==> src/rtl/bnn_result_collector_pkg.sv <==
// rtl/bnn_result_collector_pkg.sv - shared constants and types for the BNN result collector
// Purpose: widths of the core result half and packed output word, instruction bit
//          positions used by the controller, and the pair FSM state type.
// Ports:   none (package).
package bnn_result_collector_pkg;

  localparam int BIN_W           = 32;
  localparam int WORD_W          = 64;
  localparam int INSTR_STORE_BIT = 14;
  localparam int INSTR_HALF_BIT  = 6;

  typedef enum logic {
    IDLE    = 1'b0,
    LO_HELD = 1'b1
  } pair_state_t;

endpackage

==> src/rtl/bnn_result_collector_if.sv <==
// rtl/bnn_result_collector_if.sv - core/writer/controller signal bundle for the result collector
// Purpose: groups the core store inputs, layer configuration, output stream and status.
// Ports (slave = collector view):
//   in : store, half_sel, result_bins[31:0], layer_start, cfg_words[CNT_W-1:0], out_ready
//   out: out_data[63:0], out_valid, out_last, stall, err_seq, err_ovf
interface bnn_result_collector_if #(
  parameter int CNT_W = 16
) ();
  import bnn_result_collector_pkg::*;

  logic              store;
  logic              half_sel;
  logic [BIN_W-1:0]  result_bins;
  logic              layer_start;
  logic [CNT_W-1:0]  cfg_words;
  logic [WORD_W-1:0] out_data;
  logic              out_valid;
  logic              out_ready;
  logic              out_last;
  logic              stall;
  logic              err_seq;
  logic              err_ovf;

  modport master (
    output store, half_sel, result_bins, layer_start, cfg_words, out_ready,
    input  out_data, out_valid, out_last, stall, err_seq, err_ovf
  );

  modport slave (
    input  store, half_sel, result_bins, layer_start, cfg_words, out_ready,
    output out_data, out_valid, out_last, stall, err_seq, err_ovf
  );

endinterface

==> src/rtl/bnn_result_collector_fifo.sv <==
// rtl/bnn_result_collector_fifo.sv - synchronous FIFO holding packed words plus last tag
// Purpose: DEPTH-entry single-clock FIFO. The caller only asserts push_i when the
//          write is allowed (not full, or a pop happens on the same edge).
// Ports:
//   clk, rst          clock, synchronous active-high reset
//   push_i, data_i    write strobe and data
//   pop_i             read strobe (ignored while empty)
//   data_o            head entry, forced to 0 while empty
//   full_o, empty_o   occupancy flags
//   count_o           occupancy, clog2(DEPTH)+1 bits
module bnn_sync_fifo #(
  parameter int WIDTH = 65,
  parameter int DEPTH = 8
) (
  input  logic                     clk,
  input  logic                     rst,
  input  logic                     push_i,
  input  logic [WIDTH-1:0]         data_i,
  input  logic                     pop_i,
  output logic [WIDTH-1:0]         data_o,
  output logic                     full_o,
  output logic                     empty_o,
  output logic [$clog2(DEPTH):0]   count_o
);

  localparam int AW = $clog2(DEPTH);

  logic [WIDTH-1:0] mem_q [DEPTH];
  logic [AW-1:0]    wr_q, wr_d;
  logic [AW-1:0]    rd_q, rd_d;
  logic [AW:0]      count_q, count_d;
  logic             do_pop;

  assign empty_o = (count_q == '0);
  assign full_o  = (count_q == (AW+1)'(DEPTH));
  assign count_o = count_q;
  assign do_pop  = pop_i & ~empty_o;
  // Head is zeroed when empty so stale storage never shows on the outputs.
  assign data_o  = empty_o ? '0 : mem_q[rd_q];

  always_comb begin
    wr_d    = wr_q;
    rd_d    = rd_q;
    count_d = count_q;
    // Power-of-two depth: pointers wrap naturally.
    if (push_i) wr_d = wr_q + 1'b1;
    if (do_pop) rd_d = rd_q + 1'b1;
    if (push_i && !do_pop)      count_d = count_q + 1'b1;
    else if (!push_i && do_pop) count_d = count_q - 1'b1;
  end

  always_ff @(posedge clk) begin
    if (rst) begin
      wr_q    <= '0;
      rd_q    <= '0;
      count_q <= '0;
    end else begin
      wr_q    <= wr_d;
      rd_q    <= rd_d;
      count_q <= count_d;
    end
  end

  always_ff @(posedge clk) begin
    if (push_i) mem_q[wr_q] <= data_i;
  end

endmodule

==> src/rtl/bnn_result_collector.sv <==
// rtl/bnn_result_collector.sv - pairs core result halves into 64-bit words and streams them out
// Purpose: latches the low half, packs {hi,lo} on the high half, tags the last word
//          of each layer, buffers words in a FIFO and reports stall and sticky errors.
// Ports:
//   clk, rst   clock, synchronous active-high reset
//   bus        slave view of bnn_result_collector_if (store inputs, layer config,
//              out_data/out_valid/out_ready/out_last stream, stall, err_seq, err_ovf)
module bnn_result_collector
  import bnn_result_collector_pkg::*;
#(
  parameter int DEPTH = 8,
  parameter int CNT_W = 16
) (
  input logic                    clk,
  input logic                    rst,
  bnn_result_collector_if.slave  bus
);

  localparam int CW = $clog2(DEPTH) + 1;

  pair_state_t      state_q, state_d;
  logic [BIN_W-1:0] lo_q, lo_d;
  logic [CNT_W-1:0] cnt_q, cnt_d;
  logic [CNT_W-1:0] cfg_q, cfg_d;
  logic             err_seq_q, err_seq_d;
  logic             err_ovf_q, err_ovf_d;

  logic             push_req;
  logic             push_acc;
  logic             pop;
  logic             is_last;
  logic [CNT_W-1:0] idx;
  logic             fifo_full;
  logic             fifo_empty;
  logic [CW-1:0]    fifo_count;
  logic [WORD_W:0]  fifo_head;

  // Pair FSM. result_bins is only looked at inside the store branch so an
  // undriven bus between stores cannot leak into lo or the FIFO.
  always_comb begin
    state_d   = state_q;
    lo_d      = lo_q;
    err_seq_d = err_seq_q;
    push_req  = 1'b0;
    if (bus.store) begin
      case (state_q)
        IDLE: begin
          if (!bus.half_sel) begin
            lo_d    = bus.result_bins;
            state_d = LO_HELD;
          end else begin
            err_seq_d = 1'b1;
          end
        end
        LO_HELD: begin
          if (bus.half_sel) begin
            push_req = 1'b1;
            state_d  = IDLE;
          end else begin
            lo_d      = bus.result_bins;
            err_seq_d = 1'b1;
          end
        end
        default: state_d = IDLE;
      endcase
    end
  end

  assign pop      = ~fifo_empty & bus.out_ready;
  // A full FIFO still takes the word if the head leaves on the same edge.
  assign push_acc = push_req & (~fifo_full | pop);

  // layer_start on the same edge as a push makes that push index 0 of the new layer.
  always_comb begin
    idx       = bus.layer_start ? '0 : cnt_q;
    cfg_d     = bus.layer_start ? bus.cfg_words : cfg_q;
    // cfg 0 wraps to all-ones here, giving a 2^CNT_W word layer.
    is_last   = (idx == (cfg_d - CNT_W'(1)));
    cnt_d     = idx;
    if (push_acc) cnt_d = is_last ? '0 : idx + 1'b1;
    err_ovf_d = err_ovf_q | (push_req & ~push_acc);
  end

  always_ff @(posedge clk) begin
    if (rst) begin
      state_q   <= IDLE;
      lo_q      <= '0;
      cnt_q     <= '0;
      cfg_q     <= '0;
      err_seq_q <= 1'b0;
      err_ovf_q <= 1'b0;
    end else begin
      state_q   <= state_d;
      lo_q      <= lo_d;
      cnt_q     <= cnt_d;
      cfg_q     <= cfg_d;
      err_seq_q <= err_seq_d;
      err_ovf_q <= err_ovf_d;
    end
  end

  bnn_sync_fifo #(
    .WIDTH (WORD_W + 1),
    .DEPTH (DEPTH)
  ) u_fifo (
    .clk     (clk),
    .rst     (rst),
    .push_i  (push_acc),
    .data_i  ({is_last, bus.result_bins, lo_q}),
    .pop_i   (pop),
    .data_o  (fifo_head),
    .full_o  (fifo_full),
    .empty_o (fifo_empty),
    .count_o (fifo_count)
  );

  // All outputs come from registered state only.
  assign bus.out_valid = ~fifo_empty;
  assign bus.out_data  = fifo_head[WORD_W-1:0];
  assign bus.out_last  = fifo_head[WORD_W];
  assign bus.stall     = (fifo_count >= CW'(DEPTH - 1));
  assign bus.err_seq   = err_seq_q;
  assign bus.err_ovf   = err_ovf_q;

endmodule

==> src/flat_wrapper.sv <==
// flat-port wrapper written by rule: the top's interface ports become plain ports
module bnn_result_collector_flat import bnn_result_collector_pkg::*;
#(
  parameter int DEPTH = 8,
  parameter int CNT_W = 16
)
  (clk, rst, bus_store, bus_half_sel, bus_result_bins, bus_layer_start, bus_cfg_words, bus_out_ready, bus_out_data, bus_out_valid, bus_out_last, bus_stall, bus_err_seq, bus_err_ovf);
  bnn_result_collector_if #(.CNT_W(CNT_W)) bus_i ();
  input logic clk;
  input logic rst;
  input wire logic [$bits(bus_i.store)-1:0] bus_store;
  input wire logic [$bits(bus_i.half_sel)-1:0] bus_half_sel;
  input wire logic [$bits(bus_i.result_bins)-1:0] bus_result_bins;
  input wire logic [$bits(bus_i.layer_start)-1:0] bus_layer_start;
  input wire logic [$bits(bus_i.cfg_words)-1:0] bus_cfg_words;
  input wire logic [$bits(bus_i.out_ready)-1:0] bus_out_ready;
  output wire logic [$bits(bus_i.out_data)-1:0] bus_out_data;
  output wire logic [$bits(bus_i.out_valid)-1:0] bus_out_valid;
  output wire logic [$bits(bus_i.out_last)-1:0] bus_out_last;
  output wire logic [$bits(bus_i.stall)-1:0] bus_stall;
  output wire logic [$bits(bus_i.err_seq)-1:0] bus_err_seq;
  output wire logic [$bits(bus_i.err_ovf)-1:0] bus_err_ovf;
  assign bus_i.store = bus_store;
  assign bus_i.half_sel = bus_half_sel;
  assign bus_i.result_bins = bus_result_bins;
  assign bus_i.layer_start = bus_layer_start;
  assign bus_i.cfg_words = bus_cfg_words;
  assign bus_i.out_ready = bus_out_ready;
  assign bus_out_data = bus_i.out_data;
  assign bus_out_valid = bus_i.out_valid;
  assign bus_out_last = bus_i.out_last;
  assign bus_stall = bus_i.stall;
  assign bus_err_seq = bus_i.err_seq;
  assign bus_err_ovf = bus_i.err_ovf;
  bnn_result_collector #(.DEPTH(DEPTH), .CNT_W(CNT_W)) u_core (.clk(clk), .rst(rst), .bus(bus_i));
endmodule
==> config.mk <==
export PLATFORM = ihp-sg13g2
export DESIGN_NAME = bnn_result_collector_flat
export DESIGN_NICKNAME = d
export VERILOG_FILES = /design/src/rtl/bnn_result_collector_pkg.sv /design/src/rtl/bnn_result_collector_if.sv /design/src/rtl/bnn_result_collector_fifo.sv /design/src/rtl/bnn_result_collector.sv /design/src/flat_wrapper.sv
export SDC_FILE = /design/constraint.sdc
export NUM_CORES = 1
export LEC_CHECK = 0
export ABC_AREA = 1
export BUFFER_PORTS_ARGS = -buffer_cell sg13g2_buf_4
export CORE_UTILIZATION = 50
export CTS_CLUSTER_DIAMETER = 80
export DETAILED_ROUTE_END_ITERATION = 10
export PLACE_DENSITY = 0.78
export SYNTH_ARGS = -nofsm -noshare
export SYNTH_HDL_FRONTEND = slang
export SYNTH_SLANG_ARGS = --single-unit
==> constraint.sdc <==
create_clock -name clk -period 2 [get_ports clk]
set_clock_uncertainty 0.1 [all_clocks]
set_input_delay 0.1 -clock clk [delete_from_list [all_inputs] [get_ports clk]]
set_output_delay 0.1 -clock clk [all_outputs]
set_load 0.03 [all_outputs]
== After elaboration in Yosys (flattened, before gate mapping) ==
Memories as Yosys holds them, arrays and structs flattened. A register that Yosys moved wholly into a read port is not among the register bits.
Index checks and enable logic that the tools add are counted.

* Register bits: 77
* Bits in latches: 0
* Memory bits (writable): 520
* ROM bits: 0
* Logic and storage cells: 59
* Memories: 1

* Add/subtract/negate cells: 6
* Multiply operators: 0
* Divide/modulo/power cells: 0
* Order comparisons: 1
* Equal/unequal tests: 4
* Shift-type cells: 0
* Multiplexer cells: 19
* Bitwise operators: 11
* Reduce and logical (&&, ||, !) cells: 8

{| class="wikitable"
|+ Memory list
! name !! words !! bits a word !! read ports !! clocked after Yosys merged registers in !! wr ports !! RTL line !! source
|-
| u_core.u_fifo.mem_q || 8 || 65 || 1 || 1 || 1 || bnn_result_collector_fifo.sv:28 || <nowiki>logic [WIDTH-1:0] mem_q [DEPTH];</nowiki>
|}

{| class="wikitable"
|+ Operator list
! operator !! count
|-
| $mux W65 || 1
|-
| $mux W16 || 4
|-
| $mux W32 || 1
|-
| $add A16 B1 Y16 const B || 1
|-
| $eq A16 B16 Y1 || 1
|-
| $sub A16 B1 Y16 const B || 1
|-
| $mux W1 || 8
|-
| $mux W4 || 2
|-
| $add A3 B1 Y3 const B || 2
|-
| $mux W3 || 2
|-
| $not A1 Y1 || 5
|-
| $add A4 B1 Y4 const B || 1
|-
| $and A1 B1 Y1 || 4
|-
| $eq A4 B4 Y1 const B || 1
|-
| $ge A4 B3 Y1 const B || 1
|-
| $logic_not A4 Y1 || 1
|-
| $ne A2 B2 Y1 const B || 2
|-
| $sub A4 B1 Y4 const B || 1
|-
| $reduce_and A3 Y1 || 1
|-
| $logic_and A1 B1 Y1 || 2
|-
| $logic_not A1 Y1 || 2
|-
| $or A1 B1 Y1 || 2
|-
| $pmux W1 S2 || 1
|-
| $reduce_and A2 Y1 || 1
|-
| $reduce_bool A2 Y1 || 1
|}

== Depth between registers and ports, before layout ==
* Depth in word-level cells: 9
* Gate-level depth with buffers: 26

== Modules after synthesis ==
A second synthesis with hierarchy kept.

* Cell total of the unflattened synthesis: 3275
* Area, all modules: 52475.4 sq um

{| class="wikitable"
|+ Modules (own cells, without submodules)
! module !! instances !! cells each !! area an instance (sq um) !! seq. area each (sq um)
|-
| bnn_sync_fifo || 1 || 2788 || 45747.6 || 26111.0
|-
| bnn_result_collector || 1 || 487 || 6727.8 || 3282.2
|}

== Least setup slack after synthesis ==
OpenSTA, ideal clock, no wires.

* Path type: input -> register
* Start: in bus_layer_start
* End: reg u_core.cnt_q[14]
* Setup time: 0.118 ns
* Arrival: 1.798 ns
* Data required time: 1.782 ns
* Slack: -0.016 ns
* Cell stages on the path: 21
* Cell sequence: buf_8 -> buf_16 -> nor2_1 -> nand2b_1 -> buf_2 -> nand4_1 -> nor3_2 -> nand4_1 -> buf_4 -> nor2_2 -> nand3_1 -> buf_4 -> nand3_1 -> nand2_2 -> nor2_2 -> nand3_1 -> buf_8 -> nor2_2 -> buf_8 -> buf_16 -> nor2_2

* Longest elaborated chain between the ends: 5
* Elaborated cells on any way between the ends: 7

{| class="wikitable"
|+ RTL lines
! element !! RTL line !! source
|-
| from (decl) || flat_wrapper.sv:14 || <nowiki>input wire logic [$bits(bus_i.layer_start)-1:0] bus_layer_start;</nowiki>
|-
| $mux W16 || bnn_result_collector.sv:76 || <nowiki>cfg_d = bus.layer_start ? bus.cfg_words : cfg_q;</nowiki>
|-
| $sub A16 B1 Y16 || bnn_result_collector.sv:78 || <nowiki>is_last = (idx == (cfg_d - CNT_W'(1)));</nowiki>
|-
| $eq A16 B16 Y1 || bnn_result_collector.sv:78 ||
|-
| $mux W16 || bnn_result_collector.sv:80 || <nowiki>if (push_acc) cnt_d = is_last ? '0 : idx + 1'b1;</nowiki>
|-
| $mux W16 (*) || bnn_result_collector.sv:80 ||
|-
| to (signal assigned) || bnn_result_collector.sv:95 || <nowiki>cnt_q <= cnt_d;</nowiki>
|-
| to (decl) || bnn_result_collector.sv:23 || <nowiki>logic [CNT_W-1:0] cnt_q, cnt_d;</nowiki>
|}

Every way passes the cells marked *; elsewhere a longest branch is shown, timed or not.
A chain may end at the register's enable or synchronous reset.

== Worst setup path after layout ==
* Start: in bus_cfg_words[1]
* End: reg u_core.cnt_q[3]

* Longest elaborated chain between the ends: 5

{| class="wikitable"
|+ RTL lines
! element !! RTL line !! source
|-
| from (decl) || flat_wrapper.sv:15 || <nowiki>input wire logic [$bits(bus_i.cfg_words)-1:0] bus_cfg_words;</nowiki>
|-
| $mux W16 || bnn_result_collector.sv:76 ||
|-
| $sub A16 B1 Y16 || bnn_result_collector.sv:78 ||
|-
| $eq A16 B16 Y1 || bnn_result_collector.sv:78 ||
|-
| $mux W16 (2 in a row) || bnn_result_collector.sv:80 ||
|}

Every way passes these cells.

==> summary.md <==
| Metric | Value |
|---|---|
| TAP cells | 0 |
| Crit-path max FO | 8 |
| Critical setup path kind | input pin to register |
| Vias per cell | between 5 and 6 |
| Unrepaired setup endpoints after global routing | yes |
| Worst EP required | approximately 2100 ps |
| DR iter-0 viols | roughly 1400 |
| Fill cells | slightly below 5000 |
| Diodes inserted | 0 |
| FF+latch count, synth | 600 |
| Final WS setup | -30.5 ps |
| Total grt overflow | 0 |
| DRT Wirelength | between 100000 and 150000 um |
| Psw | between 7000 and 8000 uW |
| Min-delay src | bus_cfg_words[0] |
| Max stage delay on crit path | around 370 ps |
| Arr. time, crit path | roughly 2200 ps |
| Cell row count | 84 |
| Yosys cell types | 28 |
| RR Endpoint | u_core.cnt_q[3] |
| Flop pwr share | 0.518 |
| Final core occ | 0.645 |
| Pin count of the biggest net entering global routing | 17 |
| Slew @ Worst Pin | 474 ps |
| Worst reg-to-reg path cell count | 18 |
| DRC errors left | 0 |
| CP bufs+invs | 4 |
| Pins over their fanout limit | 1 |
| DP Worst Slack | -38.5 ps |
| Slew headroom | 0.811 |
| Htree depth | 4 |
| R2R Path Start | u_core.cfg_q[0] |
| Cell family with most CP delay | simple AND/OR/NAND/NOR gates |
| Max Slew Vio Count | 0 |
| Multi-input gate area | ~0.019 mm2 |
| Hold crit path type | input pin to register |
| Area Growth Syn to Fin | 27.4% |
| First-pass GRT wire length | between 150000 and 200000 um |
| Max IR drop VDD | 24.1 mV |
| Switching Fraction | 0.213 |
| Die width | between 300 and 400 um |
| Outcome | finished, violations left |
| I/O Pins | between 100 and 150 |
| DRT antenna net count | 0 |
| Hold endpoint | u_core.cfg_q[0] |
| Fmax | between 400 and 500 MHz |
| Die area | about 0.13 mm2 |
| Power Total | about 33000 uW |
| R2R setup slack | -10 ps |
| Final Hold Fails | 0 |
| Pleak | about 2.7 uW |
| PwrDens | roughly 500 mW/mm2 |
| TritonCTS clock tree | done |
| Slowest cell on crit path | dlygate4sd3_1 |
| Sequential-to-total area share from yosys stat | 0.569 |
| Port Buffer Count | about 120 |
| Initial antenna violation count | 0 |
| Cells after Synth | roughly 3300 |
| Clock net sink count | 600 |
| Initial core utilization | 0.507 |
| Fin crit share | 1.02 |
| Clock transition at path regs | 30 ps |
| Most frequent cells in the layout | o21ai_1 (752), tiehi (600), dfrbpq_1 (596), nand2_1 (537), buf_1 (366) |
| Most common cell after layout, fill and taps aside | o21ai_1 |
| Fin crit period | 2030 ps |
| Core Area | 0.102 mm2 |
| Total CTS buffers | slightly above 90 |
| Final setup vio count | 24 |
| TNS Setup | -514 ps |
| Nets | 4418 |
| Seq. cell area | around 0.029 mm2 |
| Die H | 356 um |
| Critical Path Source Type | input pin |
| Worst path cell trace | dlygate4sd3_1 > buf_4 > nand2_2 > nand2_2 > nor2_2 > nand4_1 > nor3_2 > nand4_1 > nor2_2 > buf_2 > nand2_2 > nand2b_2 > nand2_2 > nand2_2 > nand2_2 > nor2_2 > nand3_1 > nor2_2 > buf_8 > nor2_2 |
| CP Capture Type | register |
| CP dominant cell by count | nand2_2 |
| Vias | 24700 |
| Logic gate share of total power | 0.156 |
| Max-cap violations | 0 |
| Clk network pwr share | 0.326 |
| Hold depth | 6 |
| GRT Resource Usage Total | 0.106 |
| Failing checks | max-fanout violations, negative setup slack |
| Warnings, synthesis | 1 |
| Worst-Skew Late Latency | approximately 340 ps |
| Share of cells above drive strength 1 | 0.101 |
| HPWL Detailed | just under 80000 um |
| Mapped Area | around 0.052 mm2 |
| Clk root buf | buf_16 |
| DR WL/cell | 24.0 um |
| Vias in the first global route | ~24000 |
| WHS | between 70 and 80 ps |
| Internal power | between 20000 and 30000 uW |
| Longest Clk Path Bufs | 3 |
| Mapped Avg Cell Area | between 15 and 20 um2 |
| DRT Pass-1 Iters | 5 |
| GP Congestion | 0.484 |
area by class of cell:
type,instances,share of cell area
inverter,253,0.0211
multi-input combinational,2131,0.289
timing repair buffer,685,0.109
tie,600,0.0662
clock buffer,99,0.0679
sequential,600,0.447
worst max-delay path by stage:
stage	to	depth (start not counted)	from	slack, ps
2_1_floorplan	u_core.cnt_q[14]	21	bus_layer_start	6
3_3_place_gp	u_core.u_fifo.mem_q[5][64]	21	bus_layer_start	-9
3_5_place_dp	u_core.u_fifo.mem_q[4][64]	18	bus_layer_start	-40
4_1_cts	u_core.u_fifo.mem_q[4][64]	16	u_core.cfg_q[1]	0.2
5_1_grt	u_core.cnt_q[2]	18	u_core.cfg_q[0]	-140
6_report	u_core.cnt_q[3]	20	bus_cfg_words[1]	-30
repair_timing:
| item | 4_1_cts | 5_1_grt |
|---|---|---|
| endpoints found under the hold margin | 73 | 1 |
| endpoints found under the setup margin | 56 | 157 |
| hold buffers | 53 | 1 |
| pin swaps | 1 | 14 |
| setup buffers | 2 | 8 |
| cloned | 0 | 0 |
| resized for setup | 25 | 90 |
stage by stage:
stage / cell area (um2) / std cells
global route: 65800 / 4368
CTS: 65300 / 4359
finish: 65800 / 4368
floorplan: 56000 / 3849
global placement: 59900 / 4201
detailed placement: 59900 / 4205
kinds of logic after synthesis:
kind of cell | after synthesis | share of synthesized area
simple gates | 929 | 0.138
xor+xnor | 10 | 0.00281
flops | 600 | 0.569
buf+inv | 518 | 0.0671
compound gates | 1127 | 0.200
other cells | 1 | 0.000140
mux | 65 | 0.0228
synthesized netlist by cell type:
master | number | area share
inv_1 | 252 | 0.027
nand3b_1 | 2 | 0.00049
nor3_1 | 9 | 0.0016
buf_4 | 3 | 0.00084
nand2b_1 | 95 | 0.017
o21ai_1 | 752 | 0.13
nand3_1 | 33 | 0.0058
nand4_1 | 5 | 0.0011
mux2_1 | 65 | 0.023
tiehi | 1 | 0.00014
buf_2 | 7 | 0.0012
nor2b_1 | 4 | 0.00070
inv_4 | 1 | 0.00021
a21oi_1 | 310 | 0.054
nor2_2 | 15 | 0.0032
nor2b_2 | 1 | 0.00025
xnor2_1 | 10 | 0.0028
buf_8 | 3 | 0.0014
and2_1 | 2 | 0.00035
a22oi_1 | 65 | 0.014
dfrbpq_1 | 600 | 0.57
nand2_1 | 546 | 0.077
nor3_2 | 3 | 0.00095
buf_1 | 250 | 0.035
buf_16 | 2 | 0.0018
nand2b_2 | 1 | 0.00028
nand2_2 | 4 | 0.00084
nor2_1 | 209 | 0.029
registers in the layout, summed over array words and instances, names as in the netlist, named ones only:
register / cells
u_core.u_fifo.count_o: 4
u_core.bus.err_seq: 1
u_core.u_fifo.mem_q: 520
u_core.lo_q: 32
u_core.cfg_q: 16
u_core.u_fifo.wr_q: 3
u_core.state_q: 1
u_core.cnt_q: 16
u_core.u_fifo.rd_q: 3
u_core.bus.err_ovf: 1
power by group through the flow:
stage,Sequential (uW),Clock [uW],Combinational (uW)
finish,17100,10700,5140
global route,17100,11200,5640
CTS,17100,10800,4950
detailed placement,17200,0,4770
global placement,17200,0,4690
floorplan,17100,0,2810
per-layer routing:
metal,routed length [um],track usage
Metal2,54300,0.258
Metal5,55,0
Metal4,4180,0.00289
Metal3,46300,0.170
worst register-to-register path, stage delays in order (launching register included):
cell and delay, ps:
dfrbpq_2 190, nand2_2 40, nand2_2 50, nor2_2 80, nand4_1 150, nor3_2 150
nand4_1 180, nor2_2 100, buf_2 100, nand2_2 50, nand2b_2 50, nand2_2 60
nand2_2 40, nand2_2 60, nor2_2 60, nand3_1 150, nor2_2 140, buf_8 120
nor2_2 30
Note: power is estimated with default switching activity, not from simulation.
